**config.mk**
```make
export PLATFORM = asap7
export DESIGN_NAME = fl_frame_arbiter
export DESIGN_NICKNAME = d
export VERILOG_FILES = /design/src/rtl/fl_arb_pkg.sv /design/src/rtl/fl_rr_select.sv /design/src/rtl/fl_frame_arbiter.sv
export SDC_FILE = /design/constraint.sdc
export NUM_CORES = 1
export LEC_CHECK = 0
export BUFFER_PORTS_ARGS = -buffer_cell BUFx2_ASAP7_75t_R
export CAP_MARGIN = 20
export CORE_AREA = 0.8 0.8 12 12.2
export CORNER = WC
export CTS_CLUSTER_DIAMETER = 25
export DETAILED_ROUTE_END_ITERATION = 16
export DIE_AREA = 0 0 12.8 13
export PLACE_DENSITY = 0.92
export SLEW_MARGIN = 25
export SYNTH_ARGS = -nofsm -noshare
export SYNTH_HDL_FRONTEND = slang
export SYNTH_SLANG_ARGS = --single-unit
```
**constraint.sdc**
```tcl
# times in ps, capacitances in fF
create_clock -name CLK -period 1000 [get_ports CLK]
set_input_delay 0 -clock CLK [delete_from_list [all_inputs] [get_ports CLK]]
set_output_delay 0 -clock CLK [all_outputs]
set_load 1 [all_outputs]
```
**src/rtl/fl_arb_pkg.sv**
```systemverilog
// rtl/fl_arb_pkg.sv - shared types, constants and round-robin pick helper for FrameLink arbiters
package fl_arb_pkg;

  localparam int FL_ARB_CNT_WIDTH = 32;
  localparam int FL_ARB_MAX_PORTS = 16;

  typedef enum logic {IDLE, LOCKED} fl_arb_state_t;

  // First set request at or above ptr, wrapping at ports-1; 0 when nothing is requested.
  function automatic int rr_pick(input logic [FL_ARB_MAX_PORTS-1:0] req,
                                 input logic [3:0] ptr,
                                 input int ports);
    int   pick;
    int   idx;
    logic found;
    pick  = 0;
    found = 1'b0;
    for (int k = 0; k < FL_ARB_MAX_PORTS; k++) begin
      idx = int'(ptr) + k;
      if (idx >= ports) idx = idx - ports;
      if ((k < ports) && !found && req[idx[3:0]]) begin
        pick  = idx;
        found = 1'b1;
      end
    end
    return pick;
  endfunction

endpackage

```
**src/rtl/fl_rr_select.sv**
```systemverilog
// rtl/fl_rr_select.sv - combinational round-robin picker (req, ptr -> idx, valid)
module fl_rr_select
  import fl_arb_pkg::*;
#(
  parameter int PORTS     = 4,
  parameter int SEL_WIDTH = 2
) (
  input  logic [PORTS-1:0]     req,
  input  logic [SEL_WIDTH-1:0] ptr,
  output logic [SEL_WIDTH-1:0] idx,
  output logic                 valid
);

  // Search upward from ptr so the last winner's successor gets first chance.
  always_comb begin
    idx   = SEL_WIDTH'(rr_pick(FL_ARB_MAX_PORTS'(req), 4'(ptr), PORTS));
    valid = |req;
  end

endmodule

```
**src/rtl/fl_frame_arbiter.sv**
```systemverilog
// rtl/fl_frame_arbiter.sv - whole-frame round-robin FrameLink arbiter; FL_ARB_FRAME_CNT_EN adds per-port frame counters
module fl_frame_arbiter
  import fl_arb_pkg::*;
#(
  parameter  int PORTS      = 4,
  parameter  int DATA_WIDTH = 64,
  localparam int REM_WIDTH  = $clog2(DATA_WIDTH / 8),
  localparam int SEL_WIDTH  = (PORTS > 2) ? $clog2(PORTS) : 1
) (
  input  logic                        CLK,
  input  logic                        RESET,
  input  logic                        ENABLE,
  input  logic [PORTS*DATA_WIDTH-1:0] RX_DATA,
  input  logic [PORTS*REM_WIDTH-1:0]  RX_REM,
  input  logic [PORTS-1:0]            RX_SOF_N,
  input  logic [PORTS-1:0]            RX_EOF_N,
  input  logic [PORTS-1:0]            RX_SOP_N,
  input  logic [PORTS-1:0]            RX_EOP_N,
  input  logic [PORTS-1:0]            RX_SRC_RDY_N,
  output logic [PORTS-1:0]            RX_DST_RDY_N,
  output logic [DATA_WIDTH-1:0]       TX_DATA,
  output logic [REM_WIDTH-1:0]        TX_REM,
  output logic                        TX_SOF_N,
  output logic                        TX_EOF_N,
  output logic                        TX_SOP_N,
  output logic                        TX_EOP_N,
  output logic                        TX_SRC_RDY_N,
  input  logic                        TX_DST_RDY_N,
  output logic [SEL_WIDTH-1:0]        TX_PORT,
  output logic                        BUSY
`ifdef FL_ARB_FRAME_CNT_EN
  ,
  output logic [PORTS*FL_ARB_CNT_WIDTH-1:0] FRAME_CNT,
  input  logic                              CNT_CLR
`endif
);

  fl_arb_state_t        state, state_n;
  logic [SEL_WIDTH-1:0] gnt, gnt_n;
  logic [SEL_WIDTH-1:0] ptr, ptr_n;
  logic [SEL_WIDTH-1:0] pick_idx;
  logic                 pick_valid;
  logic [PORTS-1:0]     req;
  logic                 eof_xfer;

  logic [DATA_WIDTH-1:0] data_a [PORTS];
  logic [REM_WIDTH-1:0]  rem_a  [PORTS];

  for (genvar i = 0; i < PORTS; i++) begin : g_unpack
    assign data_a[i] = RX_DATA[i*DATA_WIDTH +: DATA_WIDTH];
    assign rem_a[i]  = RX_REM[i*REM_WIDTH +: REM_WIDTH];
  end

  // Only a word carrying SOF may open a frame.
  assign req = ~RX_SRC_RDY_N & ~RX_SOF_N;

  fl_rr_select #(
    .PORTS     (PORTS),
    .SEL_WIDTH (SEL_WIDTH)
  ) u_rr_select (
    .req   (req),
    .ptr   (ptr),
    .idx   (pick_idx),
    .valid (pick_valid)
  );

  // Datapath follows the held grant with no register stage.
  always_comb begin
    TX_DATA  = data_a[gnt];
    TX_REM   = rem_a[gnt];
    TX_SOF_N = RX_SOF_N[gnt];
    TX_EOF_N = RX_EOF_N[gnt];
    TX_SOP_N = RX_SOP_N[gnt];
    TX_EOP_N = RX_EOP_N[gnt];
  end

  // Arbitrate in IDLE, pass handshakes of the granted port through in LOCKED until EOF.
  always_comb begin
    state_n      = state;
    gnt_n        = gnt;
    ptr_n        = ptr;
    TX_SRC_RDY_N = 1'b1;
    RX_DST_RDY_N = '1;
    eof_xfer     = 1'b0;
    case (state)
      IDLE: begin
        if (ENABLE && pick_valid) begin
          state_n = LOCKED;
          gnt_n   = pick_idx;
        end
      end
      LOCKED: begin
        TX_SRC_RDY_N      = RX_SRC_RDY_N[gnt];
        RX_DST_RDY_N[gnt] = TX_DST_RDY_N;
        eof_xfer          = ~RX_SRC_RDY_N[gnt] & ~TX_DST_RDY_N & ~RX_EOF_N[gnt];
        if (eof_xfer) begin
          state_n = IDLE;
          ptr_n   = (gnt == SEL_WIDTH'(PORTS - 1)) ? '0 : gnt + 1'b1;
        end
      end
      default: state_n = IDLE;
    endcase
  end

  // State, grant and rotation pointer registers; reset abandons any partial frame.
  always_ff @(posedge CLK) begin
    if (!RESET) begin
      state <= IDLE;
      gnt   <= '0;
      ptr   <= '0;
    end else begin
      state <= state_n;
      gnt   <= gnt_n;
      ptr   <= ptr_n;
    end
  end

  assign TX_PORT = gnt;
  assign BUSY    = (state == LOCKED);

`ifdef FL_ARB_FRAME_CNT_EN
  logic [FL_ARB_CNT_WIDTH-1:0] cnt [PORTS];

  // Count completed frames per port; clear takes priority over a same-cycle EOF.
  always_ff @(posedge CLK) begin
    if (!RESET || CNT_CLR) begin
      for (int i = 0; i < PORTS; i++) cnt[i] <= '0;
    end else if (eof_xfer) begin
      cnt[gnt] <= cnt[gnt] + 1'b1;
    end
  end

  for (genvar i = 0; i < PORTS; i++) begin : g_cnt_out
    assign FRAME_CNT[i*FL_ARB_CNT_WIDTH +: FL_ARB_CNT_WIDTH] = cnt[i];
  end
`endif

endmodule

```
Word level (Yosys, flattened, before mapping)
Cells that the tools add are included.
{"block": "totals", "ff_bits": 5, "output_inout_bits": 79, "word_cells": 89}
{"block": "op_classes", "reduce_logical": 11, "bitwise": 12, "n_eq_ne": 1, "add_sub_neg": 8, "n_lt_le_gt_ge": 11, "muxes": 43}
{"operator": "$bmux 64 s2", "n": 1}
{"operator": "$mux 64", "n": 2}
{"operator": "$ge 32x4->1 const B", "n": 3}
{"operator": "$lt 4x5->1 const B", "n": 4}
{"operator": "$mux 4", "n": 5}
{"operator": "$bmux 1 s4", "n": 4}
{"operator": "$mux 1", "n": 16}
{"operator": "$not 4->4", "n": 3}
{"operator": "$sub 3x3->4 const B", "n": 3}
{"operator": "$bmux 1 s2", "n": 5}
{"operator": "$mux 2", "n": 5}
{"operator": "$add 2x2->3 const B", "n": 2}
{"operator": "$bmux 3 s2", "n": 1}
{"operator": "$mux 3", "n": 2}
{"operator": "$logic_and 1x1->1", "n": 5}
{"operator": "$and 4x4->4", "n": 1}
{"operator": "$not 1->1", "n": 4}
{"operator": "$or 4x4->4", "n": 1}
{"operator": "$reduce_and 2->1", "n": 2}
{"operator": "$reduce_or 4->1", "n": 1}
{"operator": "$sub 2x3->4 const B", "n": 1}
{"operator": "$add 2x1->3 const B", "n": 1}
{"operator": "$ge 2x3->1 const B", "n": 1}
{"operator": "$ge 3x3->1 const B", "n": 1}
{"operator": "other kinds (9)", "n": 12}

Depth between registers and ports, before layout
{"block": "depth", "word_depth": 14, "ltp_mapped": 7, "depth_no_buf": 5}

By module
From an unflattened synthesis, not the netlist that was laid out.
{"block": "unflattened", "hier_cells": 541, "hier_area_um2": 49.382}
{"module": "fl_frame_arbiter", "n_inst": 1, "seq_area_each_um2": 1.458, "cells_per_inst": 527, "area_per_inst_um2": 48.129}
{"module": "fl_rr_select", "n_inst": 1, "seq_area_each_um2": 0.000, "cells_per_inst": 14, "area_per_inst_um2": 1.254}

Least setup slack after synthesis
Ideal clock, no wire load.
{"block": "synth_path", "path_kind": "reg2reg", "start": "register gnt[1], in the netlist TX_PORT[1]", "end": "register ptr[1]", "setup_ps": 26.8, "required_ps": 973.2, "arrival_time_ps": 336.2, "path_stages_with_launch": 8, "slack_ps": 637.0, "path_cell_list": "DFFHQNx1 INVx3 BUFx6f AO211x2 AO221x2 NAND2x1 OA211x2 BUFx6f"}
{"block": "synth_via", "elab_chain_cells": 6, "elab_cells_between_ends": 12, "cone_classes": "add/sub: 1; eq/ne: 1; mux: 5; bitwise: 4; reduce/logical: 1"}
{"element": "start, declared", "line": "fl_frame_arbiter.sv:39", "rtl": "logic [SEL_WIDTH-1:0] gnt, gnt_n;"}
{"element": "start signal, assigned", "line": "fl_frame_arbiter.sv:113", "rtl": "gnt <= gnt_n;"}
{"element": "$bmux 1 s2", "line": "fl_frame_arbiter.sv:95", "rtl": "eof_xfer = ~RX_SRC_RDY_N[gnt] & ~TX_DST_RDY_N & ~RX_EOF_N[gnt];"}
{"element": "$mux 1 (not written as such)", "line": "fl_frame_arbiter.sv:95"}
{"element": "$not 1->1", "line": "fl_frame_arbiter.sv:95"}
{"element": "$and 1x1->1 (2 in series)", "line": "fl_frame_arbiter.sv:95"}
{"element": "$reduce_and 2->1 (no line)"}
{"element": "end signal, assigned", "line": "fl_frame_arbiter.sv:114", "rtl": "ptr <= ptr_n;"}
{"element": "end, declared", "line": "fl_frame_arbiter.sv:40", "rtl": "logic [SEL_WIDTH-1:0] ptr, ptr_n;"}
Parallel ways exist; a longest one is shown, timed or not. The select of a mux whose other input is x is not followed.
A chain may end at the register's enable or synchronous reset.

Final worst setup path
{"block": "layout_path", "start": "register gnt[1], in the netlist TX_PORT[1]", "end": "output TX_DATA[41]"}
{"block": "layout_via", "elab_chain_cells": 4}
{"element": "$not 2->3 (not written as such)", "line": "fl_frame_arbiter.sv:69", "rtl": "TX_DATA = data_a[gnt];"}
{"element": "$bmux 64 s2", "line": "fl_frame_arbiter.sv:69"}
{"element": "$mux 64 (not written as such) (2 in series)", "line": "fl_frame_arbiter.sv:69"}
{"element": "end, declared", "line": "fl_frame_arbiter.sv:21", "rtl": "output logic [DATA_WIDTH-1:0] TX_DATA,"}
Every way passes these cells. The select of a mux whose other input is x is not followed.

==> results.cfg <==
[detailed_routing]
detailroute.wirelength.m3_um = 757
drt-pass1-iter-count = 4
post-route-drc-count = 0
detail-route-antenna-nets = 0
drt_iter0_markers = 112
vias = 6151
route.detailed.wl_per_inst_um = 1.92
detail_route.wirelength.m2_um = 565
total_routed_wirelength_mm = 1.83
detailroute.wirelength.m4_um = 322
detail_route.vias_per_cell = 6.43

[floorplanning]
fp.dieW_um = 12.8
pin_count = 371
core_area_um2 = 127
initial_utilization = 0.392
die_area_um2 = 166
rows = 42
floorplan.die.height_um = 13

[sta]
max_freq_mhz = 1610
worst-slew-pin-transition_ps = 204
slew_headroom = 0.363
whs_ps = 10.1
final_max_slew_viol_count = 0
grt_setup_unrepaired = no
min_period_over_period = 0.622
final_hold_violations = 0
fin_skew_ps = 1.28
setup_tns_ps = 0
timing.final.setup_violations = 0
min_period_ps = 622

[outcome]
run_status = complete, no violations

[logic_synthesis]
post_synth_instance_area_um2 = 49.6
synth.net_count = 832
ys_seq_elements = 5
post_synth_inst_count = 540
synth.avg_cell_area_um2 = 0.0919
synth.yosys.seq_area_share = 0.0294
synth.yosys.warnings = 1
ys_types = 22

[power_and_ir_drop]
largest_voltage_drop_on_the_vdd_net_v = 0.000894
cellPowerDensity_nw_per_um2 = 1400
p_total_w = 0.000108
cellLeakagePower_nw = 965

[clock_network]
htree_num_levels = 1
clock_slew_seen_by_the_registers_of_the_worst_setup_and_hold_paths_ps = 17
clkSinkCount = 5
insertion_delay_ps = 64
postCtsSetupRepairBufs = 0
cts.repair.resized = 0
clk_root_buffer_cell = BUFx4
clock_path_buffers = 2
tritoncts.num_buffers = 3
cts_tree = built
ctsHoldBuffers = 2

[setup_path]
worstPathMaxFanout = 54
r2r_setup_slack_ps = 492
cp_data_required_time_ps = 1000
timing.critical_path.to_type = output port
cp-start-kind = register
cp_data_arrival_time_ps = 622
category_of_the_critical_setup_timing_path = reg -> out

[global_route]
grt_pass1_vias = 6140
maximum_number_of_pins_on_one_net_before_global_route_repair = 106
grtUsagem3 = 0.229
use_m4 = 0.0760
grt_total_ovfl = 0
grt_first_pass_wirelength_mm = 2.78
globalRoute.busiestLayer = M2
global_route.usage.total = 0.127
globalRoutem2Util = 0.253

[place]
port-buffer-count = 370
globalplace.congestion = 0.614
place_hpwl_mm = 1.54

[final_layout]
diodes = 0
mostFrequentLayoutCell = BUFx2
final_layout_size_suffix_gt1_frac = 0.788
mostFrequentLayoutCells = BUFx2 (375), AO21x1 (148), AND2x2 (144), OR2x2 (73), OA21x2 (71)
fin_nets = 1166
flow.area_growth_from_synthesis_pct = 55.6

[worst_hold_path]
worst_hold_path_type = in -> reg

[flow_run]
drv.max_cap_violation_count = 0
==> state kept, by name (all words and copies together) (netlist names) <==
register  count
ptr           2
TX_PORT       2
BUSY          1
==> final timing paths <==
path / start / end / cells after the start
hold reg to reg: ptr[0]$_SDFFE_PN0P_ / TX_PORT[0]$_SDFFE_PN0P_ / 2
setup / recovery: TX_PORT[1]$_SDFFE_PN0P_ / TX_DATA[41] / 7
setup reg to reg: TX_PORT[0]$_SDFFE_PN0P_ / ptr[0]$_SDFFE_PN0P_ / 5
hold / removal: TX_DST_RDY_N / BUSY$_SDFF_PN0_ / 3
==> power breakdown <==
group	leakage (nW)	total (W)	switching, W	internal, W
clock network	5.89	0.00000682	0.00000188	0.00000493
registers	15.6	0.00000753	0.00000218	0.00000534
logic	943	0.0000940	0.0000328	0.0000603
==> per-stage QoR <==
stage	util	area [µm²]	cells	setup WS, ps
2_1_floorplan	-	49.6	540	637
3_5_place_dp	0.603	76.4	950	478
6_report	0.609	77.2	957	378
3_3_place_gp	0.595	75.5	946	424
5_1_grt	0.609	77.2	957	370
4_1_cts	0.607	76.9	956	414
==> critical path, stage by stage, from the launching register on <==
cell and delay, ps:
DFFHQNx3 178, BUFx5 106, BUFx16f 59, AND2x2 46
AO21x1 35, OR2x2 36, OA21x2 26, BUFx2 31
==> cell usage after synthesis <==
master    number  area share
AO22x1         1      0.0026
BUFx2         45       0.066
INVx3          1      0.0015
INVx1          8      0.0070
OR2x2         73        0.13
AO21x1       148        0.26
OR3x1          6       0.011
DFFHQNx1       5       0.029
OA21x2        71        0.15
AO221x2        1      0.0032
AO211x2        4       0.019
BUFx6f         3      0.0088
AND2x2       144        0.25
NOR3x1         1      0.0032
AOI211x1       1      0.0035
NOR2x1         5      0.0088
AND5x1         1      0.0023
OR4x1          6       0.012
XOR2x2         1      0.0032
OA211x2        5       0.012
BUFx3          4      0.0070
NAND2x1        6       0.011
==> layout make-up <==
class                   instances  area, µm²
repair buffers                381       28.7
inverters                       9      0.481
multi-input cells             474       43.7
well taps                      84       2.45
fillers                       667       49.5
clock buffers                   4      0.379
flip-flops and latches          5       1.52
==> cell families (layout without fill, tap and decap cells) <==
| family | count (synthesis) | count (layout) | synth area share |
|---|---|---|---|
| flops | 5 | 5 | 0.0294 |
| simple gates | 242 | 242 | 0.430 |
| buf+inv | 61 | 394 | 0.0905 |
| xor+xnor | 1 | 1 | 0.00323 |
| compound gates | 231 | 231 | 0.447 |
==> layer usage <==
metal,vias to the layer above,part of all wire
M5,0,0.10
M2,2879,0.31
M4,213,0.18
M1,2490,-
M6,0,0
M3,569,0.41
M7,-,0
Power figures use the tool's default switching activity.
